==> src/rtl/bcd_pkg.sv <==
// Shared constants for the BCD counter chain: digit width, state encoding
// and the digit-index helper.
package bcd_pkg;

   localparam int         BCD_W     = 4;
   localparam logic [3:0] BCD_MAX   = 4'd9;
   localparam int         IDX_W     = 4;
   localparam logic       ST_IDLE   = 1'b0;
   localparam logic       ST_RIPPLE = 1'b1;

   // Index of the most significant digit for a chain of n digits (n <= 15).
   function automatic logic [IDX_W-1:0] last_idx(input int n);
      return IDX_W'(n - 1);
   endfunction

endpackage

==> src/rtl/bcd_digit_add.sv <==
// Single-digit BCD adder: digit + m + c, wrapped into 0..9 with carry out.
module bcd_digit_add
   import bcd_pkg::*;
(
   input  logic [BCD_W-1:0] digit,
   input  logic             m,
   input  logic             c,
   output logic [BCD_W-1:0] sum,
   output logic             cout
);

   logic [BCD_W:0] raw_s;
   logic [BCD_W:0] wrapped_s;

   // 5-bit intermediate keeps the result inside 0..9 for any 4-bit input.
   always_comb begin
      raw_s     = {1'b0, digit} + {4'b0000, m} + {4'b0000, c};
      wrapped_s = raw_s - 5'd10;
      if (raw_s > {1'b0, BCD_MAX}) begin
         sum  = wrapped_s[BCD_W-1:0];
         cout = 1'b1;
      end else begin
         sum  = raw_s[BCD_W-1:0];
         cout = 1'b0;
      end
   end

endmodule

==> src/rtl/bcd_counter_chain.sv <==
// Multi-digit BCD counter: adds a trigger mask serially one digit per cycle
// and latches the settled value into the display register on ref_clk.
module bcd_counter_chain
   import bcd_pkg::*;
#(
   parameter int DIGITS = 6
) (
   input  logic                clk,
   input  logic                reset_n,
   input  logic                inc_clk,
   input  logic                ref_clk,
   input  logic [DIGITS-1:0]   trigger,
   output logic [4*DIGITS-1:0] digits_out,
   output logic                overflow,
   output logic                busy
);

   localparam logic [IDX_W-1:0] LAST_IDX = last_idx(DIGITS);

   logic                 state_r;
   logic [IDX_W-1:0]     idx_r;
   logic [DIGITS-1:0]    mask_r;
   logic                 carry_r;
   logic                 ref_pending_r;
   logic [4*DIGITS-1:0]  digits_r;

   logic [BCD_W-1:0]     cur_digit_s;
   logic                 cur_mask_s;
   logic [BCD_W-1:0]     add_sum_s;
   logic                 add_cout_s;
   logic [4*DIGITS-1:0]  next_digits_s;

   // Select the digit and mask bit addressed by idx_r.
   always_comb begin
      cur_digit_s = 4'd0;
      cur_mask_s  = 1'b0;
      for (int i = 0; i < DIGITS; i++) begin
         if (idx_r == IDX_W'(i)) begin
            cur_digit_s = digits_r[i*BCD_W +: BCD_W];
            cur_mask_s  = mask_r[i];
         end else begin
            cur_digit_s = cur_digit_s;
            cur_mask_s  = cur_mask_s;
         end
      end
   end

   bcd_digit_add u_add (
      .digit (cur_digit_s),
      .m     (cur_mask_s),
      .c     (carry_r),
      .sum   (add_sum_s),
      .cout  (add_cout_s)
   );

   // Working value with the current digit replaced by the adder result.
   always_comb begin
      next_digits_s = digits_r;
      for (int i = 0; i < DIGITS; i++) begin
         if (idx_r == IDX_W'(i)) begin
            next_digits_s[i*BCD_W +: BCD_W] = add_sum_s;
         end else begin
            next_digits_s[i*BCD_W +: BCD_W] = digits_r[i*BCD_W +: BCD_W];
         end
      end
   end

   // Control FSM, working digits and registered outputs.
   always_ff @(posedge clk or negedge reset_n) begin
      if (!reset_n) begin
         state_r       <= ST_IDLE;
         idx_r         <= 4'd0;
         mask_r        <= '0;
         carry_r       <= 1'b0;
         ref_pending_r <= 1'b0;
         digits_r      <= '0;
         digits_out    <= '0;
         overflow      <= 1'b0;
         busy          <= 1'b0;
      end else begin
         case (state_r)
            ST_IDLE: begin
               if (ref_clk) begin
                  digits_out <= digits_r;
               end
               if (inc_clk) begin
                  mask_r        <= trigger;
                  carry_r       <= 1'b0;
                  idx_r         <= 4'd0;
                  ref_pending_r <= 1'b0;
                  state_r       <= ST_RIPPLE;
                  busy          <= 1'b1;
               end
            end
            ST_RIPPLE: begin
               digits_r <= next_digits_s;
               carry_r  <= add_cout_s;
               idx_r    <= idx_r + 4'd1;
               if (ref_clk) begin
                  ref_pending_r <= 1'b1;
               end
               if (idx_r == LAST_IDX) begin
                  state_r       <= ST_IDLE;
                  busy          <= 1'b0;
                  idx_r         <= 4'd0;
                  ref_pending_r <= 1'b0;
                  if (add_cout_s) begin
                     overflow <= 1'b1;
                  end
                  // A deferred latch takes the fully settled value only.
                  if (ref_pending_r || ref_clk) begin
                     digits_out <= next_digits_s;
                  end
               end
            end
            default: begin
               state_r <= ST_IDLE;
               busy    <= 1'b0;
            end
         endcase
      end
   end

endmodule

==> config.mk <==
export PLATFORM = ihp-sg13g2
export DESIGN_NAME = bcd_counter_chain
export DESIGN_NICKNAME = d
export VERILOG_FILES = /design/src/rtl/bcd_pkg.sv /design/src/rtl/bcd_digit_add.sv /design/src/rtl/bcd_counter_chain.sv
export SDC_FILE = /design/constraint.sdc
export NUM_CORES = 1
export LEC_CHECK = 0
export CAP_MARGIN = 20
export CORE_UTILIZATION = 30
export DETAILED_ROUTE_END_ITERATION = 10
export DONT_BUFFER_PORTS = 1
export MAX_ROUTING_LAYER = Metal4
export PLACE_DENSITY = 0.43
export SKIP_CTS_REPAIR_TIMING = 1
export SYNTH_ARGS = -nofsm -noshare
export SYNTH_HDL_FRONTEND = slang
export SYNTH_HIERARCHICAL = 1
export SYNTH_SLANG_ARGS = --single-unit
==> constraint.sdc <==
create_clock -name clk -period 2.2 [get_ports clk]
set_input_delay 0.33 -clock clk [delete_from_list [all_inputs] [get_ports clk]]
set_output_delay 0.33 -clock clk [all_outputs]
set_load 0.02 [all_outputs]
==> ihp-sg13g2_excerpts/config.mk <==
# From ihp-sg13g2/config.mk (excerpt)
# The design's config.mk overrides what is set with ?=.
export DONT_USE_CELLS += \
sg13g2_lgcp_1 \
sg13g2_sighold \
sg13g2_slgcp_1 \
sg13g2_dfrbp_2
export MIN_ROUTING_LAYER    ?= Metal2
export MAX_ROUTING_LAYER    ?= Metal5
==> ihp-sg13g2_excerpts/tech.lef <==
# From ihp-sg13g2/lef/sg13g2_tech.lef (excerpt)
LAYER Metal2
  TYPE ROUTING ;
  DIRECTION VERTICAL ;
  PITCH 0.48 ;
  WIDTH 0.20 ;
END Metal2
LAYER Metal3
  TYPE ROUTING ;
  DIRECTION HORIZONTAL ;
  PITCH 0.42 ;
  WIDTH 0.20 ;
END Metal3
LAYER Metal4
  TYPE ROUTING ;
  DIRECTION VERTICAL ;
  PITCH 0.48 ;
  WIDTH 0.20 ;
END Metal4
LAYER Metal5
  TYPE ROUTING ;
  DIRECTION HORIZONTAL ;
  PITCH 0.42 ;
  WIDTH 0.20 ;
END Metal5
# From ihp-sg13g2/lef/sg13g2_stdcell.lef (excerpt)
SITE CoreSite
  CLASS CORE ;
  SIZE 0.48 BY 3.78 ;
END CoreSite
==> ihp-sg13g2_excerpts/setRC.tcl <==
# From ihp-sg13g2/setRC.tcl (excerpt)
# Resistance in kohm and capacitance in pF, per um of wire. Final timing uses extracted values instead.
set_layer_rc -layer Metal2 -resistance 2.53519E-03 -capacitance 1.69121E-04
set_layer_rc -layer Metal3 -resistance 1.54329E-03 -capacitance 1.82832E-04
set_layer_rc -layer Metal4 -resistance 6.31424E-04 -capacitance 1.66454E-04
set_layer_rc -layer Metal5 -resistance 6.84051E-04 -capacitance 8.57431E-05
set_wire_rc -signal -resistance 2.07259E-03 -capacitance 1.73072E-04
set_wire_rc -clock -resistance 2.48603E-03 -capacitance 1.44812E-04
==> ihp-sg13g2_excerpts/cells.lib <==
/* Excerpt of the cell library that the flow read, with its values unchanged. Cells: for some kinds
   of gate, the type with the most total area after synthesis (run 1). It also covers part of the
   worst setup path after layout (run 1). Some of that path's arcs have their delay table, with only
   the index points near the path's slews and loads. Of an arc's conditions, only those that set its
   delay on the path are kept. The other tables are samples, cut to their first index points.
   Everything else is left out. */
/* ihp-sg13g2/lib/sg13g2_stdcell_typ_1p20V_25C.lib */
library (sg13g2_stdcell_typ_1p20V_25C) {
  delay_model : table_lookup;
  capacitive_load_unit (1,pf);
  leakage_power_unit : "1pW";
  time_unit : "1ns";
  voltage_unit : "1V";
  input_threshold_pct_fall : 50;
  input_threshold_pct_rise : 50;
  nom_temperature : 25;
  nom_voltage : 1.2;
  output_threshold_pct_fall : 50;
  output_threshold_pct_rise : 50;
  slew_lower_threshold_pct_fall : 20;
  slew_lower_threshold_pct_rise : 20;
  slew_upper_threshold_pct_fall : 80;
  slew_upper_threshold_pct_rise : 80;
  operating_conditions (sg13g2_stdcell_typ_1p20V_25C) {
    process : 1;
    temperature : 25;
    voltage : 1.2;
  }
  power_lut_template (POWER_7x7ds1) {
    variable_1 : input_transition_time;
    variable_2 : total_output_net_capacitance;
  }
  lu_table_template (TIMING_DELAY_7x7ds1) {
    variable_1 : input_net_transition;
    variable_2 : total_output_net_capacitance;
  }
  power_lut_template (passive_POWER_7x1ds1) {
    variable_1 : input_transition_time;
  }
  cell (sg13g2_a22oi_1) {
    area : 10.8486;
    pin (Y) {
      direction : "output";
      function : "!((A1*A2)+(B1*B2))";
      timing () {
        related_pin : "A2";
        timing_sense : negative_unate;
        timing_type : combinational;
        when : "(A1 * B1)";
        cell_fall (TIMING_DELAY_7x7ds1) {
          index_1 ("0.0186, 0.0966");
          index_2 ("0.001, 0.0234");
          values ( \
            "0.0483823, 0.143352", \
            "0.0785711, 0.180684" \
          );
        }
      }
    }
    pin (A1) {
      direction : "input";
      capacitance : 0.00310361;
      rise_capacitance : 0.00308057;
      fall_capacitance : 0.00312665;
    }
    pin (A2) {
      direction : "input";
      capacitance : 0.00309569;
      rise_capacitance : 0.00314706;
      fall_capacitance : 0.00304433;
    }
    pin (B1) {
      direction : "input";
      capacitance : 0.00303787;
      rise_capacitance : 0.00317505;
      fall_capacitance : 0.0029007;
    }
    pin (B2) {
      direction : "input";
      capacitance : 0.00301539;
      rise_capacitance : 0.00307879;
      fall_capacitance : 0.002952;
    }
  }
  cell (sg13g2_and2_2) {
    area : 10.8864;
    pin (X) {
      direction : "output";
      function : "(A*B)";
      timing () {
        related_pin : "A";
        timing_sense : positive_unate;
        timing_type : combinational;
        cell_rise (TIMING_DELAY_7x7ds1) {
          index_1 ("0.0966, 0.174");
          index_2 ("0.001, 0.0468");
          values ( \
            "0.118442, 0.19711", \
            "0.144467, 0.225039" \
          );
        }
      }
    }
    pin (A) {
      direction : "input";
      capacitance : 0.00253864;
      rise_capacitance : 0.00254264;
      fall_capacitance : 0.00253463;
    }
    pin (B) {
      direction : "input";
      capacitance : 0.00255322;
      rise_capacitance : 0.00261141;
      fall_capacitance : 0.00249503;
    }
  }
  cell (sg13g2_dfrbpq_1) {
    area : 48.9888;
    cell_leakage_power : 510.516;
    pin (Q) {
      direction : "output";
      function : "IQ";
      timing () {
        related_pin : "CLK";
        timing_sense : non_unate;
        timing_type : rising_edge;
        cell_rise (TIMING_DELAY_7x7ds1) {
          index_1 ("0.0186, 0.0966");
          index_2 ("0.0234, 0.039");
          values ( \
            "0.221556, 0.264872", \
            "0.259702, 0.303134" \
          );
        }
      }
    }
    pin (CLK) {
      direction : "input";
      capacitance : 0.00276968;
      rise_capacitance : 0.00296935;
      fall_capacitance : 0.00253673;
      internal_power () {
        rise_power (passive_POWER_7x1ds1) {
          index_1 ("0.0186, 0.0966");
          values ( \
            "0.0110468, 0.0106605" \
          );
        }
      }
    }
    pin (D) {
      direction : "input";
      capacitance : 0.00141962;
      rise_capacitance : 0.00140953;
      fall_capacitance : 0.00142972;
    }
    pin (RESET_B) {
      direction : "input";
      capacitance : 0.00508666;
      rise_capacitance : 0.00509659;
      fall_capacitance : 0.00507838;
    }
    ff (IQ,IQN) {
      clear : "RESET_B'";
      clocked_on : "CLK";
      next_state : "D";
    }
  }
  cell (sg13g2_mux2_1) {
    area : 18.144;
    cell_leakage_power : 246.339;
    pin (X) {
      direction : "output";
      function : "(!S*A0)+(S*A1)";
      internal_power () {
        related_pin : "S";
        rise_power (POWER_7x7ds1) {
          index_1 ("0.0186, 0.0966");
          index_2 ("0.001, 0.0234");
          values ( \
            "0.00907677, 0.00945737", \
            "0.00898543, 0.00934673" \
          );
        }
      }
    }
    pin (A0) {
      direction : "input";
      capacitance : 0.00278055;
      rise_capacitance : 0.00282301;
      fall_capacitance : 0.00273808;
    }
    pin (A1) {
      direction : "input";
      capacitance : 0.00288461;
      rise_capacitance : 0.0029269;
      fall_capacitance : 0.00284232;
    }
    pin (S) {
      direction : "input";
      capacitance : 0.00505031;
      rise_capacitance : 0.00509659;
      fall_capacitance : 0.00500403;
    }
  }
  cell (sg13g2_nand2_2) {
    area : 10.8864;
    pin (Y) {
      direction : "output";
      function : "!(A*B)";
      timing () {
        related_pin : "B";
        timing_sense : negative_unate;
        timing_type : combinational;
        cell_fall (TIMING_DELAY_7x7ds1) {
          index_1 ("0.0186, 0.0966");
          index_2 ("0.001, 0.0468, 0.078");
          values ( \
            "0.0335398, 0.133185, 0.199677", \
            "0.0573555, 0.170153, 0.237361" \
          );
        }
      }
    }
    pin (A) {
      direction : "input";
      capacitance : 0.00559162;
      rise_capacitance : 0.00568422;
      fall_capacitance : 0.00549903;
    }
    pin (B) {
      direction : "input";
      capacitance : 0.00571313;
      rise_capacitance : 0.00595231;
      fall_capacitance : 0.00547395;
    }
  }
  cell (sg13g2_o21ai_1) {
    area : 9.072;
    cell_leakage_power : 126.64;
    pin (Y) {
      direction : "output";
      function : "!((A1+A2)*B1)";
      timing () {
        related_pin : "B1";
        timing_sense : negative_unate;
        timing_type : combinational;
        when : "(!A1 * A2)";
        cell_rise (TIMING_DELAY_7x7ds1) {
          index_1 ("0.0186, 0.0966");
          index_2 ("0.001, 0.0234, 0.039");
          values ( \
            "0.0262113, 0.103863, 0.156151", \
            "0.049992, 0.147256, 0.200681" \
          );
        }
      }
    }
    pin (A1) {
      direction : "input";
      capacitance : 0.00337155;
      rise_capacitance : 0.00346418;
      fall_capacitance : 0.00327892;
    }
    pin (A2) {
      direction : "input";
      capacitance : 0.0033406;
      rise_capacitance : 0.00352754;
      fall_capacitance : 0.00315366;
    }
    pin (B1) {
      direction : "input";
      capacitance : 0.00320963;
      rise_capacitance : 0.00329962;
      fall_capacitance : 0.00311964;
    }
  }
  cell (sg13g2_or4_1) {
    area : 14.5152;
    pin (X) {
      direction : "output";
      function : "(A+B+C+D)";
      timing () {
        related_pin : "A";
        timing_sense : positive_unate;
        timing_type : combinational;
        cell_fall (TIMING_DELAY_7x7ds1) {
          index_1 ("0.0966, 0.174");
          index_2 ("0.001, 0.0234, 0.039");
          values ( \
            "0.21251, 0.299456, 0.341238", \
            "0.231399, 0.318971, 0.360401" \
          );
        }
      }
    }
    pin (A) {
      direction : "input";
      capacitance : 0.00258785;
      rise_capacitance : 0.00260102;
      fall_capacitance : 0.00257468;
    }
    pin (B) {
      direction : "input";
      capacitance : 0.00249715;
      rise_capacitance : 0.00253225;
      fall_capacitance : 0.00246206;
    }
    pin (C) {
      direction : "input";
      capacitance : 0.00246439;
      rise_capacitance : 0.00251537;
      fall_capacitance : 0.00241342;
    }
    pin (D) {
      direction : "input";
      capacitance : 0.00238229;
      rise_capacitance : 0.00248657;
      fall_capacitance : 0.00227801;
    }
  }
}
Word level (Yosys, flattened, before mapping) --
Cells that the tools add are included.
Storage, ports and cells: logic and storage cells 70, memory bits (writable) 0, ROM bits 0, flip-flop bits (word level) 63, bits in latches 0, output and inout bits 26, memories 0, input port bits 10
Cells by class: multiply operators 0, equal/unequal tests 10, $add $sub $neg 4, magnitude comparators 1, divide/modulo/power cells 0, bitwise gates (word level) 1, multiplexer cells 38, shift-type cells 0, reduce and logical (&&, ||, !) cells 7
Operators by type and width (count):
- 24-bit 2-to-1 mux | 3
- 4-bit 2-to-1 mux | 15
- 24-bit one-hot mux with 2 select lines | 1
- 1-bit 2-to-1 mux | 14
- 4-bit by 2-bit == test with 1-bit output (second input constant) | 2
- 4-bit by 3-bit == test with 1-bit output (second input constant) | 2
- 1-bit one-hot mux with 2 select lines | 4
- 4-bit one-hot mux with 2 select lines | 1
- 2-bit AND reduction | 3
- 3-bit AND reduction | 2
- 4-bit by 1-bit adder with 5-bit output | 1
- 5-bit by 1-bit adder with 5-bit output | 1
- 5-bit by 4-bit greater-than comparator with 1-bit output (second input constant) | 1
- 4-bit by 1-bit adder with 4-bit output (second input constant) | 1
- 4-bit by 1-bit == test with 1-bit output (second input constant) | 1
- 4-bit logical NOT | 1
- 2-bit by 1-bit inequality test with 1-bit output (second input constant) | 2
- 2-bit inequality test (second input constant) | 2
- 4-bit subtractor (second input constant) | 1
- 3-bit by 2-bit inequality test with 1-bit output (second input constant) | 1
- 1-bit logical OR | 1
- 1-bit NOT | 1

Logic depth before layout (Yosys ltp) --
Gate-level depths: netlist (run 1).
depth after elaboration 15, depth in mapped cells 12, gate-level depth less buffers 10

Hierarchy --
Netlist (run 1), hierarchy kept.
By module, submodules not included:
- bcd_counter_chain | area each 5239.7 sq um, seq. area each 3086.3 sq um, instances 1, cells an instance 227
- bcd_digit_add | area each 217.7 sq um, seq. area each 0.0 sq um, instances 1, cells an instance 20

Worst setup path after synthesis (run 1) --
OpenSTA, ideal clock, no wires.
kind reg-to-reg, start reg idx_r[2], end reg digits_out[22], stages on the path, launching flop included 12, data required time 2.062 ns, buffers on the path 1, library setup time 0.138 ns, arrival 1.642 ns, clock period less this slack 1.780 ns, setup slack 0.420 ns, path through dfrbpq_1 > buf_2 > nor2b_1 > a22oi_1 > mux2_1 > a21oi_1 > a21o_2 > a22oi_1 > nor3_1 > or4_1 > o21ai_1 > a221oi_1
On the way: word-level cells in the longest chain between the ends 15, elaborated cells on any way between the ends 29, classes of those cells 3 x add/sub; 1 x order compare; 6 x eq/ne; 17 x mux; 2 x reduce/logical
RTL lines:
- start, declared | line bcd_counter_chain.sv:21 | logic [IDX_W-1:0] idx_r;
- start signal, assigned | line bcd_counter_chain.sv:98 | idx_r <= idx_r + 4'd1;
- 4-bit logical NOT | line bcd_counter_chain.sv:38 | if (idx_r == IDX_W'(i)) begin
- 1-bit 2-to-1 mux (5 in series) | line bcd_counter_chain.sv:38
- 1-bit 2-to-1 mux (*) | line bcd_counter_chain.sv:38
- net cur_mask_s | line bcd_counter_chain.sv:28 | logic cur_mask_s;
- 4-bit by 1-bit adder with 5-bit output (*) | line bcd_digit_add.sv:17 | raw_s = {1'b0, digit} + {4'b0000, m} + {4'b0000, c};
- 5-bit by 1-bit adder with 5-bit output (*) | line bcd_digit_add.sv:17
- 4-bit subtractor or 5-bit by 4-bit greater-than comparator with 1-bit output (tied branches) | line bcd_digit_add.sv:18, bcd_digit_add.sv:19
- 4-bit 2-to-1 mux (*) | line bcd_digit_add.sv:19 | if (raw_s > {1'b0, BCD_MAX}) begin
- net add_sum_s[2] | line bcd_counter_chain.sv:29 | logic [BCD_W-1:0] add_sum_s;
- 4-bit 2-to-1 mux (*) | line bcd_counter_chain.sv:60 | if (idx_r == IDX_W'(i)) begin
- 24-bit 2-to-1 mux (*) | line bcd_counter_chain.sv:111 | if (ref_pending_r || ref_clk) begin
- 24-bit 2-to-1 mux (*) | line bcd_counter_chain.sv:102 | if (idx_r == LAST_IDX) begin
- 24-bit one-hot mux with 2 select lines (*) | line bcd_counter_chain.sv:81 | case (state_r)
- end signal, assigned | line bcd_counter_chain.sv:84 | digits_out <= digits_r;
- end signal, assigned | line bcd_counter_chain.sv:112 | digits_out <= next_digits_s;
- end, declared | line bcd_counter_chain.sv:13 | output logic [4*DIGITS-1:0] digits_out,
Mark *: on every way through the listed nets, which the timed path passes. The rest lies on a longest branch. The select of a mux whose other input is x is not followed. A chain may end at the register's enable or synchronous reset.

Final worst setup path (run 1) --
start reg idx_r[1], end reg digits_out[21]
Same word-level chain as after synthesis.

Cells and area after synthesis (run 1), for the excerpt's cell types --
Instances and area:
- dfrbpq_1 | count 63, total area 3086.3 sq um
- mux2_1 | count 58, total area 1052.4 sq um
- o21ai_1 | count 13, total area 117.9 sq um
- a22oi_1 | count 9, total area 97.6 sq um
- or4_1 | count 4, total area 58.1 sq um
- and2_2 | count 1, total area 10.9 sq um
- nand2_2 | count 1, total area 10.9 sq um
- other types (27) | count 98, total area 1023.3 sq um
- total | count 247, total area 5457.4 sq um

Slew, load and delay along the final worst setup path (run 1) --
Extracted parasitics: loads include the wires, and delays are computed at the effective capacitance, not at the whole load.
Launch: kind reg-to-reg, clock arrival at the launching flip-flop 0.3223 ns
Arcs:
- dfrbpq_1 | arc CLK->Q, transitions rise->rise, wire delay to the input 0.0000 ns, input transition 0.0314 ns, fanout 6, load capacitance 0.0262 pF, arc delay 0.2353 ns, output arrival 0.5576 ns
- buf_1 | arc A->X, transitions rise->rise, wire delay to the input 0.0006 ns, input transition 0.1122 ns, fanout 7, load capacitance 0.0312 pF, arc delay 0.1752 ns, output arrival 0.7334 ns
- and2_2 | arc A->X, transitions rise->rise, wire delay to the input 0.0001 ns, input transition 0.1331 ns, fanout 5, load capacitance 0.0255 pF, arc delay 0.1731 ns, output arrival 0.9066 ns
- a22oi_1 | arc A2->Y, transitions rise->fall, wire delay to the input 0.0002 ns, input transition 0.0701 ns, fanout 1, load capacitance 0.0071 pF, arc delay 0.0955 ns, output arrival 1.0023 ns
- or2_1 | arc B->X, transitions fall->fall, wire delay to the input 0.0002 ns, input transition 0.0696 ns, fanout 1, load capacitance 0.0059 pF, arc delay 0.1212 ns, output arrival 1.1237 ns
- a21oi_1 | arc A1->Y, transitions fall->rise, wire delay to the input 0.0001 ns, input transition 0.0360 ns, fanout 3, load capacitance 0.0168 pF, arc delay 0.1464 ns, output arrival 1.2702 ns
- a21o_2 | arc A2->X, transitions rise->rise, wire delay to the input 0.0003 ns, input transition 0.1665 ns, fanout 3, load capacitance 0.0170 pF, arc delay 0.1747 ns, output arrival 1.4451 ns
- nand2_2 | arc B->Y, transitions rise->fall, wire delay to the input 0.0002 ns, input transition 0.0530 ns, fanout 3, load capacitance 0.0161 pF, arc delay 0.0787 ns, output arrival 1.5241 ns
- mux2_1 | arc S->X, transitions fall->fall, wire delay to the input 0.0002 ns, input transition 0.0621 ns, fanout 7, load capacitance 0.0476 pF, arc delay 0.2466 ns, output arrival 1.7709 ns
- or4_1 | arc A->X, transitions fall->fall, wire delay to the input 0.0002 ns, input transition 0.1594 ns, fanout 1, load capacitance 0.0046 pF, arc delay 0.2417 ns, output arrival 2.0129 ns
- o21ai_1 | arc B1->Y, transitions fall->rise, wire delay to the input 0.0000 ns, input transition 0.0464 ns, fanout 1, load capacitance 0.0038 pF, arc delay 0.0451 ns, output arrival 2.0580 ns
- a221oi_1 | arc B1->Y, transitions rise->fall, wire delay to the input 0.0000 ns, input transition 0.0894 ns, fanout 1, load capacitance 0.0017 pF, arc delay 0.0776 ns, output arrival 2.1356 ns
At the end point: arrival 2.1356 ns, data required time 2.3988 ns, setup slack 0.2631 ns

==> qor.txt, run 1 <==
status - finished with violations
failing checks - fanout limit
clk buf depth - 2
Mapped Nets - 257
syn_area_per_cell - 22.1 um^2
largest net degree at the start of global routing - 64
DP Wirelength - 7110 um
Starting Density - 0.307
Pwr Total - 4.08 mW
die height - 170 um
routability cong. - 0.581
I/O pin count - 36
vias in the first global route - 2187
max_slew headroom - 0.861
global-route wire length before repair - 15500 um
GR Overflow Total - 0
gr usage total - 0.0691
CTS tree - built
Startpoint Class - register
Yosys cell types - 34
period utilization - 0.880
CP Data Required Time - 2400 ps
fin crit period - 1940 ps
Avg Vias per Cell - 7.12
largest cells by area after synthesis - dfrbpq_1, mux2_1, o21ai_1
Synth area leader - dfrbpq_1
core area - 17800 um^2
fraction of layout instances using a drive strength above 1 - 0.110
fmax - 516 MHz
max-fanout violation count - 1
synth warn - 4
synthesis-to-finish area growth - 6.68%
wire per inst - 36.3 um
row cnt - 35
WL final - 9860 um
Die Area - 28900 um^2
cell area after layout - 5820 um^2
Tap Count - 0
Port Buffer Count - 0
PwrDens - 701 nW/um^2
PnR worst setup slack - 263 ps
Final Hold Viols - 0
antenna violations before repair - 0
DRT iter0 DRCs - 103
Worst Skew - 8.50 ps
TNS Setup - 0 ps
Clock Sinks - 63
worst vdd ir - 5.12 mV
setup violators final - 0
P_leak - 780 nW
Synth top area share - 0.566
Chip Width - 170 um
worst slew pin tran - 350 ps
crit path max fanout - 7
total CTS buffers - 17
worst skew pair latency - 330 ps
DRC violation count after routing - 0
unrepaired setup endpoints after global routing - false
pre-CTS setup slack - 267 ps
hold_ws - 107 ps
Max Cap Viol - 0
Clock Pin Slew Worst Setup and Hold Paths - 30 ps
critical path class - reg2reg
number of nets in the layout - 283
fin. max-slew vios - 0
ant diodes - 0
Cell Area, Placed - 5430 um^2
H-tree level count - 4
hold crit path type - in2async
synthesized flop and latch total - 63
Setup crit end kind - register
Mapped Cells - 247
# fillers - 1133
synthesized area - 5460 um^2
clk root buf - buf_4
post-route ant nets - 0
post-synthesis sequential area ratio - 0.566
DR vias - 1937
DRT Pass-1 Iters - 4
crit path DAT - 2140 ps
## cell type report
class	instances	area (um^2)	share of cell area
clock inverters	1	5.44	0.000935
flip-flops and latches	63	3090	0.530
repair buffers	17	127	0.0218
inverters	11	59.9	0.0103
clock buffers	17	392	0.0673
multi-input cells	163	2150	0.370
## sequential cells by signal, summed over array words and instances, names as in the netlist
register,cells
busy,1
ref_pending_r,1
overflow,1
digits_out,24
digits_r,24
state_r,1
mask_r,6
carry_r,1
idx_r,4
## metrics by stage
stage	util	cells
after global routing	0.327	272
after floorplan	-	247
after global placement	0.305	254
after CTS	0.327	272
after detailed placement	0.305	254
final	0.327	272
## worst max-delay path, stage by stage, from the launching register on
cell      delay [ps]
dfrbpq_1         240
buf_1            180
and2_2           170
a22oi_1          100
or2_1            120
a21oi_1          150
a21o_2           170
nand2_2           80
mux2_1           250
or4_1            240
o21ai_1           50
a221oi_1          80
## Yosys cell counts (all sizes together)
master  count
and4        1
mux4        1
inv        11
or4         4
a21oi       7
nand2       6
or2         3
nand2b      7
nor2       11
a221oi      6
and2        4
xor2        1
nor2b      12
dfrbpq     63
xnor2       2
a21o        4
o21ai      13
nor3        4
buf        10
a22oi       9
nand3      10
mux2       58
## cell families after synthesis
kind of cell / Yosys count / synth area share
AO/OA/AOI/OAI: 39 / 0.0787
XOR/XNOR: 3 / 0.00798
AND/OR/NAND/NOR: 62 / 0.108
buffers and inverters: 21 / 0.0402
multiplexers: 59 / 0.200
flip-flops: 63 / 0.566
## worst paths after layout
kind | from | to | slack, ps | depth (start not counted)
setup reg to reg | idx_r[1] | digits_out[21] | 260 | 11
max in group asynchronous | reset_n | overflow | 2040 | 0
hold reg to reg | ref_pending_r | ref_pending_r | 310 | 2
setup / recovery | idx_r[1] | digits_out[21] | 260 | 11
min in group clk | trigger[1] | mask_r[1] | 130 | 1
hold / removal | reset_n | digits_out[8] | 110 | 0
## report_power, final
| part | switching (mW) | internal (mW) |
|---|---|---|
| clock | 0.320 | 0.548 |
| combinational | 0.487 | 0.543 |
| sequential | 0.218 | 1.96 |
## cells in the final DEF, fill, tap and decap left out, drive strengths merged, types with 4 or more instances in the layout
cell type | synthesis | final
a21o | 4 | 4
a21oi | 7 | 7
a221oi | 6 | 6
a22oi | 9 | 9
and2 | 4 | 4
buf | 10 | 34
dfrbpq | 63 | 63
inv | 11 | 12
mux2 | 58 | 58
nand2 | 6 | 6
nand2b | 7 | 7
nand3 | 10 | 10
nor2 | 11 | 11
nor2b | 12 | 12
nor3 | 4 | 4
o21ai | 13 | 13
or4 | 4 | 4
## per-layer routing
layer	routed length [um]	track usage	up-vias	share of wire
Metal4	146	0	0	0.015
Metal5	0	-	-	0
Metal2	4790	0.112	928	0.49
Metal1	-	-	991	-
Metal3	4920	0.0893	18	0.50
Power figures use the tool's default switching activity.
==> inputs of run 2 (changes only) <==
CELL_PAD_IN_SITES_DETAIL_PLACEMENT = 0   (was default)
CELL_PAD_IN_SITES_GLOBAL_PLACEMENT = 1   (was default)
PLACE_DENSITY = 0.49   (was 0.43)
==> qor.txt, run 2 (synthesized netlist as in run 1, its figures left out) <==
status - finished with violations
failing checks - fanout limit
max_slew headroom - 0.860 (about the same)
Tap Count - 0 (unchanged)
worst slew pin tran - 351 ps (+1.20 ps)
synthesis-to-finish area growth - 6.95%
Worst Skew - 3.59 ps (-4.91 ps)
worst skew pair latency - 330 ps (about the same)
CTS tree - built
total CTS buffers - 17 (unchanged)
Final Util - 0.328 (+0.000816)
Storage cell area - 3090 um^2 (unchanged)
Port Buffer Count - 0 (unchanged)
# fillers - 1147 (+1.2%)
critical path class - reg2reg
WL final - 10000 um (+1.5%)
H-tree level count - 4 (unchanged)
Final Hold Viols - 0 (unchanged)
DRC violation count after routing - 0 (unchanged)
P_leak - 776 nW (-0.48%)
Chip Width - 170 um (unchanged)
Flop pwr share - 0.533 (-0.002)
GR Overflow Total - 0 (unchanged)
Metal3 Use GR - 0.0875 (-0.00182)
row cnt - 35 (unchanged)
crit path max fanout - 8 (+1)
worst r2r src - idx_r[2]
slowest CP cell - dfrbpq_1
worst vdd ir - 4.50 mV (-12%)
GR peak layer - Metal2
commonest non-fill, non-tap cell in the layout - dfrbpq_1
Gate power share - 0.256 (+0.003)
max-fanout violation count - 1 (unchanged)
Pint - 3.06 mW (+0.19%)
crit path launch - idx_r[2]
crit path DAT - 2150 ps (about the same)
PwrDens - 700 nW/um^2 (about the same)
Crit path largest cell delay - 240 ps (about the same)
GR Util Metal4 - 0 (unchanged)
vias in the first global route - 2152 (-1.6%)
setup violators final - 0 (unchanged)
TNS Setup - 0 ps (unchanged)
Die Area - 28900 um^2 (unchanged)
Clock Pin Slew Worst Setup and Hold Paths - 30 ps (about the same)
Metal2 GRT Util - 0.116 (+0.00443)
I/O pin count - 36 (unchanged)
Bufs and invs on worst path - 1 (unchanged)
DRT iter0 DRCs - 73 (-29%)
Switching Power - 1.03 mW (about the same)
fin. max-slew vios - 0 (unchanged)
clk root buf - buf_4
antenna violations before repair - 0 (unchanged)
wire per inst - 36.5 um (+0.74%)
Avg Vias per Cell - 7.08 (-0.63%)
DRT Pass-1 Iters - 4 (unchanged)
commonest non-fill, non-tap cells in the layout - dfrbpq_1, mux2_1, buf_1, buf_8, o21ai_1
DR vias - 1939 (+0.10%)
clock network power share - 0.211 (-0.002)
die height - 170 um (unchanged)
fin crit period - 1960 ps (+19.9 ps)
post-route ant nets - 0 (unchanged)
fmax - 511 MHz (-1.0%)
CP Data Required Time - 2390 ps (about the same)
sw frac - 0.251 (-0.000270)
clk buf depth - 2 (unchanged)
hold crit path type - in2async
number of nets in the layout - 285 (+0.71%)
Startpoint Class - register
ant diodes - 0 (unchanged)
hold_ws - 107 ps (-0.215 ps)
Starting Density - 0.307 (unchanged)
family with the most delay on the worst path - simple AND/OR/NAND/NOR gates
gr usage total - 0.0698 (+0.000623)
largest net degree at the start of global routing - 64 (unchanged)
Setup crit end kind - register
DP Wirelength - 7420 um (+4.3%)
Max Cap Viol - 0 (unchanged)
Clock Sinks - 63 (unchanged)
fraction of layout instances using a drive strength above 1 - 0.109 (-0.000805)
routability cong. - 0.580 (-0.17%)
cells along the critical path - buf_2 -> nand2b_1 -> nor2_2 -> a221oi_1 -> o21ai_1 -> nor2b_2 -> and4_1 -> a21o_1 -> or4_1 -> o21ai_1 -> a221oi_1
core area - 17800 um^2 (unchanged)
Top Registers - digits_out x24, digits_r x24, mask_r x6
unrepaired setup endpoints after global routing - false
Multi-input gate area - 2150 um^2 (unchanged)
global-route wire length before repair - 15400 um (-0.28%)
period utilization - 0.889 (+0.00904)
==> run 2: changes by cell type in the layout (fill, tap and decap cells not counted), sizes merged <==
cell | previous run | this run
buf | 34 | 36
==> run 2: layer usage <==
metal	wire length [um]	vias to the layer above
Metal5	0	-
Metal4	88	0
Metal3	4770	12
Metal2	5150	934
Metal1	-	993
==> run 2: metrics by stage <==
step | worst slack, ps | area (um^2) | instances | total power [mW]
after CTS | 241 | 5840 | 274 | 4.13
after detailed placement | 258 | 5440 | 256 | 3.26
after global placement | 281 | 5440 | 256 | 3.27
after global routing | 68.4 | 5840 | 274 | 4.31
after floorplan | 420 | 5460 | 247 | 3.03
final | 243 | 5840 | 274 | 4.09
==> run 2: area by class of cell <==
class | instances | share of cell area
Sequential cell | 63 | 0.529
Inverter | 11 | 0.0103
Multi-Input combinational cell | 163 | 0.369
Clock inverter | 1 | 0.000933
Timing Repair Buffer | 19 | 0.0242
Clock buffer | 17 | 0.0671
==> run 2: path summary, 6_finish.rpt <==
check,endpoint,slack (ps),cells after the start
min in group clk,mask_r[1],130,1
max in group asynchronous,digits_out[22],2050,0
worst max-delay path,digits_out[23],240,11
worst min register to register,ref_pending_r,310,2
worst min-delay path,digits_out[6],110,0
worst max register to register,digits_out[23],240,11
==> run 2: worst register-to-register path: stages (launching register included) <==
cell      delay (ps)
dfrbpq_1         240
buf_2            180
nand2b_1         110
nor2_2           110
a221oi_1         130
o21ai_1          120
nor2b_2          200
and4_1           200
a21o_1           200
or4_1            160
o21ai_1           50
a221oi_1         120
==> run 2: power by group through the flow <==
stage | clock (mW) | combinational (mW) | sequential [mW]
after floorplan | 0 | 0.913 | 2.12
after global placement | 0 | 1.06 | 2.20
final | 0.863 | 1.04 | 2.18
after CTS | 0.886 | 1.06 | 2.19
after global routing | 0.942 | 1.16 | 2.21
after detailed placement | 0 | 1.06 | 2.20
==> inputs of run 3 (changes only) <==
CAP_MARGIN = 25   (was 20)
clock period = 2.4 ns   (was 2.2 ns; I/O delays follow)
==> qor.txt, run 3 (synthesized netlist as in run 1, its figures left out) <==
worst vdd ir - 3.51 mV (-22%)
H-tree level count - 4 (unchanged)
synthesis-to-finish area growth - 6.48%
core area - 17800 um^2 (unchanged)
worst slew pin tran - 371 ps (+19.9 ps)
clk buf depth - 2 (unchanged)
Clock Pin Slew Worst Setup and Hold Paths - 30 ps (about the same)
WL Metal3 - 4980 um (+4.5%)
Top Registers - digits_out x24, digits_r x24, mask_r x6
row cnt - 35 (unchanged)
DRT iter0 DRCs - 72 (-1.4%)
cells along the critical path - buf_1 -> nor2_2 -> and2_1 -> a22oi_1 -> nand3_1 -> nor2b_1 -> a21o_1 -> mux2_1 -> or4_1 -> o21ai_1 -> a221oi_1
number of nets in the layout - 282 (-1.1%)
hold crit path type - in2async
commonest non-fill, non-tap cells in the layout - dfrbpq_1, mux2_1, buf_8, buf_1, o21ai_1
crit path launch - idx_r[2]
wire length on Metal2 - 4940 um (-4.1%)
max_slew headroom - 0.852 (-0.00793)
fraction of layout instances using a drive strength above 1 - 0.103 (-0.00617)
Port Buffer Count - 0 (unchanged)
Clock Sinks - 63 (unchanged)
I/O pin count - 36 (unchanged)
P_leak - 778 nW (+0.14%)
wire per inst - 36.9 um (+0.90%)
setup violators final - 0 (unchanged)
GR Overflow Total - 0 (unchanged)
gr usage total - 0.0691 (-0.000623)
Chip Width - 170 um (unchanged)
status - finished with violations
cell count after placement - 253 (-1.2%)
Max Cap Viol - 0 (unchanged)
CP Data Required Time - 2600 ps (+210 ps)
unrepaired setup endpoints after global routing - false
Setup crit end kind - register
critical path class - reg2reg
clk root buf - buf_4
failing checks - fanout limit
Starting Density - 0.307 (unchanged)
largest net degree at the start of global routing - 64 (unchanged)
PwrDens - 643 nW/um^2 (-8.1%)
DR vias - 1914 (-1.3%)
crit path DAT - 2230 ps (+80 ps)
vias in the first global route - 2192 (+1.9%)
non-filler cells in the finished layout - 271 (-1.1%)
commonest non-fill, non-tap cell in the layout - dfrbpq_1
CTS tree - built
antenna violations before repair - 0 (unchanged)
worst r2r src - idx_r[2]
Pwr Total - 3.74 mW (-8.5%)
DRC violation count after routing - 0 (unchanged)
fin. max-slew vios - 0 (unchanged)
DRT Pass-1 Iters - 4 (unchanged)
ant diodes - 0 (unchanged)
Die Area - 28900 um^2 (unchanged)
slowest CP cell - dfrbpq_1
crit path max fanout - 8 (unchanged)
die height - 170 um (unchanged)
period utilization - 0.845 (-0.0443)
total CTS buffers - 17 (unchanged)
max-fanout violation count - 1 (unchanged)
Final Hold Viols - 0 (unchanged)
Tap Count - 0 (unchanged)
DP Wirelength - 7150 um (-3.6%)
Startpoint Class - register
Metal4 WL post-DR - 64 um (-27%)
routability cong. - 0.585 (+0.83%)
Avg Vias per Cell - 7.06 (-0.20%)
Crit path largest cell delay - 270 ps (+30 ps)
TNS Setup - 0 ps (unchanged)
post-route ant nets - 0 (unchanged)
fin crit period - 2030 ps (+71.5 ps)
global-route wire length before repair - 15200 um (-1.2%)
fmax - 493 MHz (-3.5%)
WL final - 9990 um (-0.20%)
worst skew pair latency - 330 ps (about the same)
Worst Skew - 6.07 ps (+2.48 ps)
-- run 3: cell count changes in the layout (fill, tap and decap cells not counted) --
cell / delta
buf_2: -2
buf_1: -1
-- run 3: path summary, 6_finish.rpt --
check	slack, ps	cells past startpoint	end
worst max-delay path	370	11	digits_out[21]
worst min-delay path	130	0	digits_out[17]
worst max register to register	370	11	digits_out[21]
worst min register to register	310	2	ref_pending_r
max in group asynchronous	2220	0	overflow
min in group clk	160	2	idx_r[1]
-- run 3: critical path: cells and delay by family (launching register included) --
family	cells	cell delay (ps)
AND/OR/NAND/NOR	5	800
AO/OA/AOI/OAI	4	390
flip-flops	1	270
buffers and inverters	1	220
multiplexers	1	220
-- run 3: report_power, final --
group          internal [mW]  switching (mW)  total [mW]
Clock                  0.502           0.297       0.800
Sequential              1.80           0.195        1.99
Combinational          0.494           0.451       0.945
-- run 3: layer usage --
layer,track usage,share of wire,vias up
Metal3,0.0886,0.50,18
Metal1,-,-,987
Metal5,-,0,-
Metal2,0.113,0.49,909
Metal4,0,0.0064,0
-- run 3: cell type report --
| class | instances | area (um^2) |
|---|---|---|
| clock inverters | 1 | 5.44 |
| inverters | 11 | 59.9 |
| fillers | 1147 | 12000 |
| clock buffers | 17 | 392 |
| multi-input cells | 163 | 2150 |
| flip-flops and latches | 63 | 3090 |
| repair buffers | 16 | 116 |
-- run 3: metrics by stage --
stage	util	hold WS, ps	cell area (um^2)	setup WS, ps
3_3_place_gp	0.304	303	5410	408
2_1_floorplan	-	285	5460	620
6_report	0.327	133	5810	372
4_1_cts	0.327	143	5810	376
5_1_grt	0.327	122	5810	219
3_5_place_dp	0.304	312	5410	378
